==> config.mk <==
export PLATFORM = asap7
export DESIGN_NAME = shift_controller
export DESIGN_NICKNAME = d
export VERILOG_FILES = /design/src/rtl/shift_ctrl_pkg.sv /design/src/rtl/shift_register.sv /design/src/rtl/shift_controller.sv
export SDC_FILE = /design/constraint.sdc
export NUM_CORES = 1
export LEC_CHECK = 0
export BUFFER_PORTS_ARGS = -buffer_cell BUFx2_ASAP7_75t_R
export CAP_MARGIN = 5
export CORE_ASPECT_RATIO = 1.1
export CORE_UTILIZATION = 25
export CORNER = TC
export CTS_CLUSTER_DIAMETER = 25
export CTS_CLUSTER_SIZE = 10
export DETAILED_ROUTE_END_ITERATION = 7
export MAX_ROUTING_LAYER = M5
export SYNTH_ARGS = -nofsm -noshare
export SYNTH_HDL_FRONTEND = slang
export SYNTH_SLANG_ARGS = --single-unit
==> constraint.sdc <==
# times in ps, capacitances in fF
create_clock -name clk -period 640 [get_ports clk]
set_input_delay 160 -clock clk [delete_from_list [all_inputs] [get_ports clk]]
set_output_delay 160 -clock clk [all_outputs]
set_load 1 [all_outputs]
==> src/rtl/shift_ctrl_pkg.sv <==
// Shared definitions for the shift controller and its datapath.
// The state encoding and direction constants are reused by the ALU top-level.
package shift_ctrl_pkg;

   typedef enum logic [1:0] {
      IDLE  = 2'd0,
      LOAD  = 2'd1,
      SHIFT = 2'd2,
      DONE  = 2'd3
   } state_t;

   localparam logic DIR_LEFT  = 1'b0;
   localparam logic DIR_RIGHT = 1'b1;

endpackage

==> src/rtl/shift_register.sv <==
// Loadable logical shift register, one position per enabled cycle.
// It updates on the falling clock edge, as the controller does.
module shift_register
   import shift_ctrl_pkg::*;
#(
   parameter int W = 8
) (
   input  logic         clk,
   input  logic         rst,
   input  logic         en,
   input  logic         load,
   input  logic         lshift,
   input  logic         rshift,
   input  logic [W-1:0] d,
   output logic [W-1:0] q
);

   logic [W-1:0] q_reg;
   logic [W-1:0] left_next;
   logic [W-1:0] right_next;

   // Zeros enter at the vacated end in both directions.
   generate
      for (genvar gi = 0; gi < W; gi++) begin : g_bit
         if (gi == 0) begin : g_lsb
            assign left_next[gi] = 1'b0;
         end else begin : g_lmid
            assign left_next[gi] = q_reg[gi-1];
         end
         if (gi == W - 1) begin : g_msb
            assign right_next[gi] = 1'b0;
         end else begin : g_rmid
            assign right_next[gi] = q_reg[gi+1];
         end
      end
   endgenerate

   always_ff @(negedge clk) begin
      if (!rst) begin
         q_reg <= '0;
      end else if (en) begin
         if (load) begin
            q_reg <= d;
         end else if (lshift) begin
            q_reg <= left_next;
         end else if (rshift) begin
            q_reg <= right_next;
         end
      end
   end

   assign q = q_reg;

endmodule

==> src/rtl/shift_controller.sv <==
// Sequences one load and up to W single-bit shifts of the datapath register.
// Inputs are latched when a request is accepted and ignored afterwards.
module shift_controller
   import shift_ctrl_pkg::*;
#(
   parameter int W  = 8,
   parameter int AW = 4
) (
   input  logic          clk,
   input  logic          rst,
   input  logic          start,
   input  logic          dir,
   input  logic [AW-1:0] amt,
   input  logic [W-1:0]  data_in,
   output logic          ready,
   output logic          busy,
   output logic          done,
   output logic [W-1:0]  result
);

   localparam int CW = $clog2(W + 1);

   state_t        state_reg, state_next;
   logic          dir_reg, dir_next;
   logic [W-1:0]  data_reg, data_next;
   logic [CW-1:0] count_reg, count_next;
   logic [CW-1:0] amt_clamped;

   logic en;
   logic load;
   logic lshift;
   logic rshift;

   // Shifting by W or more positions clears the operand, so W is enough.
   always_comb begin
      if (int'(amt) >= W) begin
         amt_clamped = CW'(W);
      end else begin
         amt_clamped = CW'(amt);
      end
   end

   always_ff @(negedge clk) begin
      if (!rst) begin
         state_reg <= IDLE;
         dir_reg   <= 1'b0;
         data_reg  <= '0;
         count_reg <= '0;
      end else begin
         state_reg <= state_next;
         dir_reg   <= dir_next;
         data_reg  <= data_next;
         count_reg <= count_next;
      end
   end

   always_comb begin
      state_next = state_reg;
      dir_next   = dir_reg;
      data_next  = data_reg;
      count_next = count_reg;
      en         = 1'b0;
      load       = 1'b0;
      lshift     = 1'b0;
      rshift     = 1'b0;
      case (state_reg)
         IDLE: begin
            if (start) begin
               state_next = LOAD;
               dir_next   = dir;
               data_next  = data_in;
               count_next = amt_clamped;
            end
         end
         LOAD: begin
            en   = 1'b1;
            load = 1'b1;
            state_next = (count_reg != '0) ? SHIFT : DONE;
         end
         SHIFT: begin
            en = 1'b1;
            if (dir_reg == DIR_LEFT) begin
               lshift = 1'b1;
            end else begin
               rshift = 1'b1;
            end
            count_next = count_reg - CW'(1);
            if (count_reg == CW'(1)) begin
               state_next = DONE;
            end
         end
         DONE: begin
            state_next = IDLE;
         end
         default: begin
            state_next = IDLE;
         end
      endcase
   end

   assign ready = (state_reg == IDLE);
   assign busy  = (state_reg == LOAD) || (state_reg == SHIFT);
   assign done  = (state_reg == DONE);

   shift_register #(
      .W (W)
   ) u_shift_register (
      .clk    (clk),
      .rst    (rst),
      .en     (en),
      .load   (load),
      .lshift (lshift),
      .rshift (rshift),
      .d      (data_reg),
      .q      (result)
   );

endmodule

; ---- Word level (Yosys, flattened, before mapping)
; Cells that the tools add are included.
[op_classes]
order_cmp = 1
n_eq_ne = 6
muxes = 16
n_reduce_logical = 10
n_addsub = 1
[ops]
columns = operator, n
row1 = $mux 8, 3
row2 = $mux 4, 2
row3 = $pmux 2 s4, 1
row4 = $pmux 4 s2, 1
row5 = $reduce_and 2->1, 4
row6 = $mux 1, 7
row7 = $eq 2x2->1 const B, 2
row8 = $eq 4x1->1 const B, 1
row9 = $ge 4x4->1 const B, 1
row10 = $mux 2, 2
row11 = $ne 2x2->1 const B, 2
row12 = $reduce_bool 4->1, 1
row13 = $sub 4x1->4 const B, 1
row14 = $reduce_bool 3->1, 1
row15 = $eq 2x1->1 const B, 1
row16 = $logic_not 2->1, 1
row17 = $reduce_bool 2->1, 1
row18 = $reduce_or 2->1, 1
row19 = $logic_or 1x1->1, 1
[totals]
register_bits = 23
inputBits = 16

; ---- Logic depth before layout (Yosys ltp)
; Gate-level depths: netlist of run 1.
[depth]
ltp_word = 5
depth_mapped = 6
depth_no_buf = 4

; ---- Cells and area by module
; Synthesis of run 1 repeated with hierarchy kept, for this count alone.
[unflattened]
cells_unflattened = 162
area_unflattened_um2 = 19.829
[modules_own_cells]
columns = mod, area_per_inst_um2, cells_per_inst, instances
row1 = shift_controller, 11.737, 94, 1
row2 = shift_register, 8.092, 68, 1

==> qor.csv, run 1 <==
metric,value,unit
place_ws,18.6,ps
synth_cell_types,25,
violations,negative setup slack,
setup.worst_path.start_class,flop,
initial_core_util,25.9,%
p_int,0.184,mW
p_sw_share,36.1,%
worst_ep_arrival_time,507,ps
p_leak,22.1,nW
clock_latency,50,ps
p_comb_share,61.0,%
rows,33,
vias_per_cell,5.68,
crit_path_end_kind,output port,
gr-total-overflow,0,
rsz0062_at_grt,true,
setup_viol,3,
first_pass_iters,5,
ys_seq_area_share,34.9,%
hold_viol,0,
multi_input_area,10.7,um^2
ys.flop_type,DFFLQNx1,
grt_first_pass_wirelength,621,um
drive_above_1_share,52.5,%
power_density,11600,nW/um^2
fin_area,24.8,um^2
yosysWarnings,1,
p_clk_share,8.7,%
synth_cells,157,
cts_tree,done,
clock_path_buffers,2,
ff_latch_area,6.71,um^2
globalplace.congestion,0.532,
die-area,116,um^2
wl_m4,13,um
ios,27,
synth.top_cell.area_share,34.9,%
syn_avg_cell_area,0.122,um^2
grt_usage,5.43,%
worst_slew_pin_slew,126,ps
routedWlPerCell,1.49,um
fill_cells,372,
clkTransAtPathRegs,34,ps
area_delta_synth_final,29.3,%
gr-max-usage-layer,M2,
die_w,10.4,um
finalMaxSlewViolations,0,
wl_m3,187,um
hp-class,reg -> reg,
netlist_top_cells_area,"DFFLQNx1 35%, OA211x2 15%, NAND2x1 8.6%",
use_m4,0.757,%
cts_inserted_buffers,3,
wl_m2,173,um
postCtsHoldBufs,0,
fin_ws,-26.7,ps
yosysTopAreaCell,DFFLQNx1,
cp_max_fo,4,
cts_root_buf,BUFx2,
ir_drop,0.00191,V
synth.most_common_cell,OA211x2,
wl,397,um
critPathKind,reg -> out,
switching_power,0.104,mW
final_antenna_net_count,0,
ys_ff_latch,23,
synth_nets,173,
use_m2,9.39,%
status,finished with violations,
use_m3,7.99,%
drv_cap,0,
netlist_top_cells_count,"24 x OA211x2, 23 x DFFLQNx1, 19 x NAND2x1",
grt_max_degree,22,
route.detailed.drc,0,
maxSlewHeadroom,60.5,%
dp_hpwl,284,um
num_antenna_cells,0,
grt_pass1_vias,1394,
htree_levels,1,
netlist_area,19.2,um^2
nets,217,
place_area,22.4,um^2
p_seq_share,30.3,%
cts_num_sinks,23,
vias,1510,
coreArea,74.1,um^2
cp_data_required_time,480,ps
drt-initial-drc-count,35,
finalClockSkew,4.20,ps
async_reset_ff_share,0,%
die_y,11.2,um
port-buffer-count,26,
[layer usage]
| layer | share of wire, % | vias up |
|---|---|---|
| M2 | 44 | 794 |
| M4 | 3.3 | 19 |
| M1 | - | 627 |
| M5 | 5.5 | 0 |
| M7 | 0 | - |
| M3 | 47 | 70 |
| M6 | 0 | 0 |
[power groups by stage]
stage	Sequential, mW	Clock [mW]	Combinational (mW)
after floorplan	0.0866	0	0.128
after global placement	0.0920	0	0.139
after detailed placement	0.0923	0	0.139
after CTS	0.0871	0.0253	0.168
after global routing	0.0885	0.0267	0.183
final	0.0873	0.0249	0.175
[kinds of logic after synthesis]
| kind of cell | count (synthesis) | share of synthesized area (%) |
|---|---|---|
| DFF | 23 | 34.9 |
| xor gates and xnor gates | 2 | 1.67 |
| and+or+nand+nor | 54 | 25.3 |
| AOI/OAI and AO/OA | 49 | 28.3 |
| buffers and inverters | 29 | 9.79 |
[cell type report]
| class | instances | area share [%] |
|---|---|---|
| Multi-Input combinational cell | 105 | 43.0 |
| Timing Repair Buffer | 50 | 17.1 |
| Inverter | 18 | 3.46 |
| Clock buffer | 4 | 1.70 |
| Tap cell | 66 | 7.75 |
| Sequential cell | 23 | 27.0 |
[path summary, 6_finish.rpt]
kind | from | endpoint | slack, ps | cells past startpoint
setup / recovery | state_reg[1] | done | -27 | 3
setup reg to reg | state_reg[1] | u_shift_register.q[0] | 356 | 6
hold reg to reg | u_shift_register.q[0] | u_shift_register.q[0] | 81 | 2
hold / removal | u_shift_register.q[0] | u_shift_register.q[0] | 81 | 2
[cells in the final DEF (no fill, tap or decap), drive strengths merged]
cell and n:
AOI22 1, OA22 1, OA211 24, INV 18
XOR2 1, AO32 3, DFFLQN 23, AO221 2
OA21 5, AND3 5, AND2 9, NOR2 11
XNOR2 1, AO21 12, OR2 2, OR3 5
AND4 2, BUF 54, AO22 1, NAND2 20
[stage by stage]
stage / TNS [ps] / utilization (%) / hold WS, ps / total power [mW] / std cells
2_1_floorplan: 0 / - / 72.4 / 0.214 / 157
3_3_place_gp: 0 / 30.2 / 76.2 / 0.231 / 242
4_1_cts: -78.9 / 32.7 / 77.4 / 0.280 / 260
6_report: -78.4 / 33.5 / 81.5 / 0.288 / 266
5_1_grt: -105 / 33.5 / 82.7 / 0.299 / 266
3_5_place_dp: 0 / 30.2 / 77.6 / 0.231 / 242
[timing repair]
item | 4_1_cts | 5_1_grt
gates cloned | 0 | 0
pin swaps | 2 | 1
setup endpoints to repair | 10 | 11
gates resized for setup | 10 | 6
setup buffers | 14 | 6
[critical path, cell delays in order (launching register included)]
cell      delay (ps)
DFFLQNx1          77
BUFx3             29
NOR2x2            12
BUFx3             19
(Power assumes the default switching activity.)
==> run 2: changes to the inputs <==
--- a/config.mk
+++ b/config.mk
@@ -6,4 +6,5 @@
 export NUM_CORES = 1
 export LEC_CHECK = 0
+export ABC_AREA = 0
 export BUFFER_PORTS_ARGS = -buffer_cell BUFx2_ASAP7_75t_R
 export CAP_MARGIN = 5
==> constraint.sdc (replaced) <==
# times in ps, capacitances in fF
create_clock -name clk -period 640 [get_ports clk]
set_input_delay 160 -clock clk [delete_from_list [all_inputs] [get_ports clk]]
set_output_delay 160 -clock clk [all_outputs]
set_load 0.5 [all_outputs]
==> run 2 against run 1 <==
Against the previous run:
- sequential power hardly changed
- critical endpoint is now busy
- the flow still finishes with violations (negative setup slack)
- largest power group unchanged
- register-to-register slack barely moved
- global-route usage increased by 0.16 points
- total power decreased by 4.7%
- setup slack worse by 0.23 ps
- sequential share of layout area grew 0.60 points
- clock skew fell by 0.47 ps
==> qor.csv, run 2 (synthesis gave the netlist of run 1 again) <==
metric,value,unit,change
cts_inserted_buffers,3,,unchanged
die_w,10.4,um,unchanged
ios,27,,unchanged
setup.worst_path.start_class,flop,,unchanged
rows,33,,unchanged
power_density,11300,nW/um^2,was 11600 nW/um^2
reg2reg_slack,355,ps,was 356 ps
worst_ep_arrival_time,507,ps,about the same
violations,negative setup slack,,unchanged
whs_path_depth,2,,unchanged
reg2reg_from,state_reg[1],,unchanged
setup_viol,3,,unchanged
initial_core_util,25.9,%,unchanged
cp_max_fo,4,,unchanged
maxSlewHeadroom,60.3,%,was 60.5%
critical_path.startpoint,state_reg[1],,unchanged
crit_path_end_kind,output port,,unchanged
worst_slew_pin_slew,127,ps,was 126 ps
hold_viol,0,,unchanged
holdCritStartpoint,u_shift_register.q[0],,unchanged
critPathKind,reg -> out,,unchanged
p_leak,21.1,nW,was 22.1 nW
fill_cells,385,,was 372
vias,1472,,was 1510
ir_drop,0.00189,V,was 0.00191 V
drv_cap,0,,unchanged
whs,82.7,ps,was 81.5 ps
postCtsHoldBufs,0,,unchanged
route.detailed.drc,0,,unchanged
htree_levels,1,,unchanged
place_area,22.4,um^2,unchanged
coreArea,74.1,um^2,unchanged
die_y,11.2,um,unchanged
grt_usage,5.59,%,was 5.43%
layoutNonFillerInstCount,262,,was 266
cts_num_sinks,23,,unchanged
cts_tree,done,,unchanged
place_inst,242,,unchanged
reg2reg_depth,6,,unchanged
grt_max_degree,22,,unchanged
globalplace.congestion,0.531,,was 0.532
num_antenna_cells,0,,unchanged
rr_endpoint,count_reg[2],,was u_shift_register.q[0]
final_antenna_net_count,0,,unchanged
drive_above_1_share,51.5,%,was 52.5%
holdPathEnd,u_shift_register.q[0],,unchanged
final_common_cell,BUFx2,,was BUFx3
cts_root_buf,BUFx2,,unchanged
hp-class,reg -> reg,,unchanged
p_total,0.274,mW,was 0.288 mW
clock_path_buffers,2,,unchanged
post-route-util,32.8,%,was 33.5%
final_cell_mix,"25 x BUFx2, 24 x OA211x2, 23 x DFFLQNx1, 23 x BUFx3, 19 x NAND2x1",,"was 31 x BUFx3, 24 x OA211x2, 23 x DFFLQNx1, 20 x BUFx2, 19 x NAND2x1"
clkTransAtPathRegs,34,ps,about the same
wl,397,um,unchanged
area_delta_synth_final,26.5,%,was 29.3%
gr-total-overflow,0,,unchanged
fin_ws,-26.9,ps,was -26.7 ps
grt_first_pass_wirelength,649,um,was 621 um
rsz0062_at_grt,true,,unchanged
fin_area,24.3,um^2,was 24.8 um^2
cp_data_required_time,480,ps,about the same
nets,213,,was 217
port-buffer-count,26,,unchanged
status,finished with violations,,unchanged
vias_per_cell,5.62,,was 5.68
die-area,116,um^2,unchanged
drt-initial-drc-count,26,,was 35
grt_pass1_vias,1419,,was 1394
finalClockSkew,3.73,ps,was 4.20 ps
routedWlPerCell,1.52,um,was 1.49 um
first_pass_iters,4,,was 5
clock_latency,50,ps,about the same
finalMaxSlewViolations,0,,unchanged
dp_hpwl,281,um,was 284 um
[run 2: cell types whose count changed in the layout (fill, tap and decap cells not counted), sizes merged]
cell	previous run	this run
BUF	54	50
[run 2: area by class of cell]
cell class / count / area (um^2) / area share, %
inverter: 18 / 0.860 / 3.54
sequential: 23 / 6.71 / 27.6
clock buffer: 4 / 0.292 / 1.20
timing repair buffer: 46 / 3.83 / 15.8
multi-input combinational: 105 / 10.7 / 44.0
tap: 66 / 1.92 / 7.92
[run 2: critical path, stage by stage (launching register included)]
cell and delay [ps]:
DFFLQNx1 78, XOR2x2 42, BUFx3 17
[run 2: worst max-delay path by stage]
stage | cells after the start | to
2_1_floorplan | 2 | busy
3_3_place_gp | 2 | busy
3_5_place_dp | 2 | busy
4_1_cts | 2 | busy
5_1_grt | 3 | ready
6_report | 2 | busy
[run 2: where the power goes]
part / leakage [nW] / switching (mW) / internal, mW
Clock: 0.273 / 0.0133 / 0.00641
Combinational: 15.6 / 0.0710 / 0.0965
Sequential: 5.18 / 0.0163 / 0.0708
[run 2: what timing repair did]
item,in CTS,in global routing
setup buffers,12,4
setup endpoints to repair,9,10
resized for setup,6,6
pin swaps,2,1
[run 2: through the flow]
step           setup slack (ps)  TNS, ps
2_1_floorplan              10.7        0
3_3_place_gp               21.3        0
3_5_place_dp               19.3        0
4_1_cts                   -27.6    -77.0
5_1_grt                   -32.2    -94.8
6_report                  -26.9    -78.0
[run 2: metal layers]
layer	GRT usage, %	routed length (um)
M4	0.688	16
M3	8.15	185
M5	2.12	20
M2	9.97	175
M6	-	0
M7	-	0
==> run 3: changes to the inputs <==
CORE_UTILIZATION = 60   (was 25)
PLACE_DENSITY = 0.86   (was unset)
==> run 3 against run 2 <==
Against the previous run:
- via count grew 1.4%
- core utilization up 45 points
- critical endpoint unchanged
- die area is 49% lower
- count of clock-buffer cells in the layout did not move
- combinational power barely moved
- the flow still finishes with violations (negative setup slack)
- clock skew grew 0.37 ps
- total power grew 0.89%
- hold slack got worse by 5.4 ps
- clock power is 24% higher
- global-route usage grew 5.0 points
- routed wire length shrank 8.8%
- cell area is 3.4% lower
==> qor.csv, run 3 (synthesis gave the netlist of run 1 again) <==
metric,value,unit,change
status,finished with violations,,unchanged
violations,negative setup slack,,unchanged
finalMaxSlewViolations,0,,unchanged
worst-path-buf-inv,1,,unchanged
globalplace.congestion,0.516,,was 0.531
die-area,58.7,um^2,was 116 um^2
p_leak,20.8,nW,was 21.1 nW
nets,211,,was 213
fill_cells,152,,was 385
rsz0062_at_grt,true,,unchanged
drive_above_1_share,51.0,%,was 51.5%
final_common_cell,BUFx2,,unchanged
vias_per_cell,6.33,,was 5.62
vias,1493,,was 1472
maxSlewHeadroom,61.1,%,was 60.3%
whs,77.3,ps,was 82.7 ps
cts_inserted_buffers,3,,unchanged
num_antenna_cells,0,,unchanged
power_density,11800,nW/um^2,was 11300 nW/um^2
area_delta_synth_final,22.2,%,was 26.5%
critPathMaxStageDelay,77,ps,was 78 ps
p_total,0.277,mW,was 0.274 mW
worst_ep_arrival_time,505,ps,was 507 ps
setup_viol,3,,unchanged
grt_first_pass_wirelength,607,um,was 649 um
coreArea,30.3,um^2,was 74.1 um^2
path_cells,XOR2x2 -> BUFx3,,unchanged
worst_slew_pin_slew,124,ps,was 127 ps
cp_max_fo,4,,unchanged
setup.worst_path.start_class,flop,,unchanged
final_cell_mix,"26 x BUFx2, 24 x OA211x2, 23 x DFFLQNx1, 20 x BUFx3, 19 x NAND2x1",,"was 25 x BUFx2, 24 x OA211x2, 23 x DFFLQNx1, 23 x BUFx3, 19 x NAND2x1"
grt_max_degree,22,,unchanged
path_delay_family,flip-flops,,unchanged
gr-total-overflow,0,,unchanged
clock_latency,50,ps,about the same
crit_path_end_kind,output port,,unchanged
route.detailed.drc,0,,unchanged
drt-initial-drc-count,67,,was 26
die_y,7.94,um,was 11.2 um
cts_tree,done,,unchanged
finalClockSkew,4.10,ps,was 3.73 ps
critPathKind,reg -> out,,unchanged
final_antenna_net_count,0,,unchanged
port-buffer-count,26,,unchanged
hp-class,reg -> reg,,unchanged
dp_hpwl,261,um,was 281 um
fin_ws,-25.3,ps,was -26.9 ps
cts_root_buf,BUFx2,,unchanged
first_pass_iters,3,,was 4
grt_pass1_vias,1422,,was 1419
cts_num_sinks,23,,unchanged
clock_path_buffers,2,,unchanged
clkTransAtPathRegs,32,ps,was 34 ps
postCtsHoldBufs,0,,unchanged
die_w,7.40,um,was 10.4 um
cp_data_required_time,480,ps,about the same
wl,362,um,was 397 um
htree_levels,1,,unchanged
slowest_stage,DFFLQNx1,,unchanged
grt_usage,10.6,%,was 5.59%
ir_drop,0.00751,V,was 0.00189 V
hold_viol,0,,unchanged
initial_core_util,63.4,%,was 25.9%
routedWlPerCell,1.53,um,was 1.52 um
drv_cap,0,,unchanged
ios,27,,unchanged
rows,21,,was 33
-- run 3: cell types whose count changed in the layout (fill, tap and decap cells not counted) --
cell    delta
BUFx6f     -1
BUFx10     +1
BUFx3      -3
BUFx2      +1
-- run 3: final timing paths --
kind,startpoint,endpoint,slack [ps],cells past startpoint
worst min-delay path,u_shift_register.q[7],u_shift_register.q[7],77,2
worst max-delay path,state_reg[1],busy,-25,2
worst max register to register,state_reg[0],u_shift_register.q[2],356,6
worst min register to register,u_shift_register.q[7],u_shift_register.q[7],77,2
-- run 3: routing by layer --
layer / wire length [um] / GRT usage [%] / vias to the layer above / part of all wire (%)
M1: - / - / 615 / -
M2: 139 / 19.0 / 773 / 38
M3: 180 / 16.2 / 91 / 50
M4: 30 / 2.61 / 14 / 8.3
M5: 12 / 1.87 / 0 / 3.3
M6: 0 / - / 0 / 0
M7: 0 / - / - / 0
-- run 3: report_power, final --
| group | switching, mW | internal (mW) | total (mW) | leakage, nW |
|---|---|---|---|---|
| Sequential | 0.0168 | 0.0708 | 0.0876 | 5.18 |
| Clock | 0.0131 | 0.0114 | 0.0245 | 0.512 |
| Combinational | 0.0703 | 0.0944 | 0.165 | 15.1 |
-- run 3: layout make-up --
class / instances / area [um^2] / area share, %
well taps: 42 / 1.22 / 5.22
repair buffers: 44 / 3.57 / 15.2
multi-input cells: 105 / 10.7 / 45.5
inverters: 18 / 0.860 / 3.66
flip-flops and latches: 23 / 6.71 / 28.6
clock buffers: 4 / 0.423 / 1.80
-- run 3: tightest hold or removal path, delay by kind of cell, from the launching register on --
kind / cells / cell delay, ps
flip-flops: 1 / 63
AO/OA/AOI/OAI: 1 / 20
AND/OR/NAND/NOR: 1 / 14
-- run 3: repair_timing --
action	4_1_cts	5_1_grt
setup endpoints to repair	9	9
pin swaps	2	2
resized for setup	5	5
setup buffers	10	4
-- run 3: through the flow --
step	util (%)	instances	cell area, um^2	setup WS (ps)	setup TNS, ps
6_report	77.4	236	23.5	-25.3	-61.4
5_1_grt	77.4	236	23.5	-30.8	-76.8
4_1_cts	76.0	232	23.1	-26.2	-65.8
3_5_place_dp	71.2	218	21.6	18.7	0
3_3_place_gp	71.2	218	21.6	22.2	0
2_1_floorplan	-	157	19.2	10.7	0
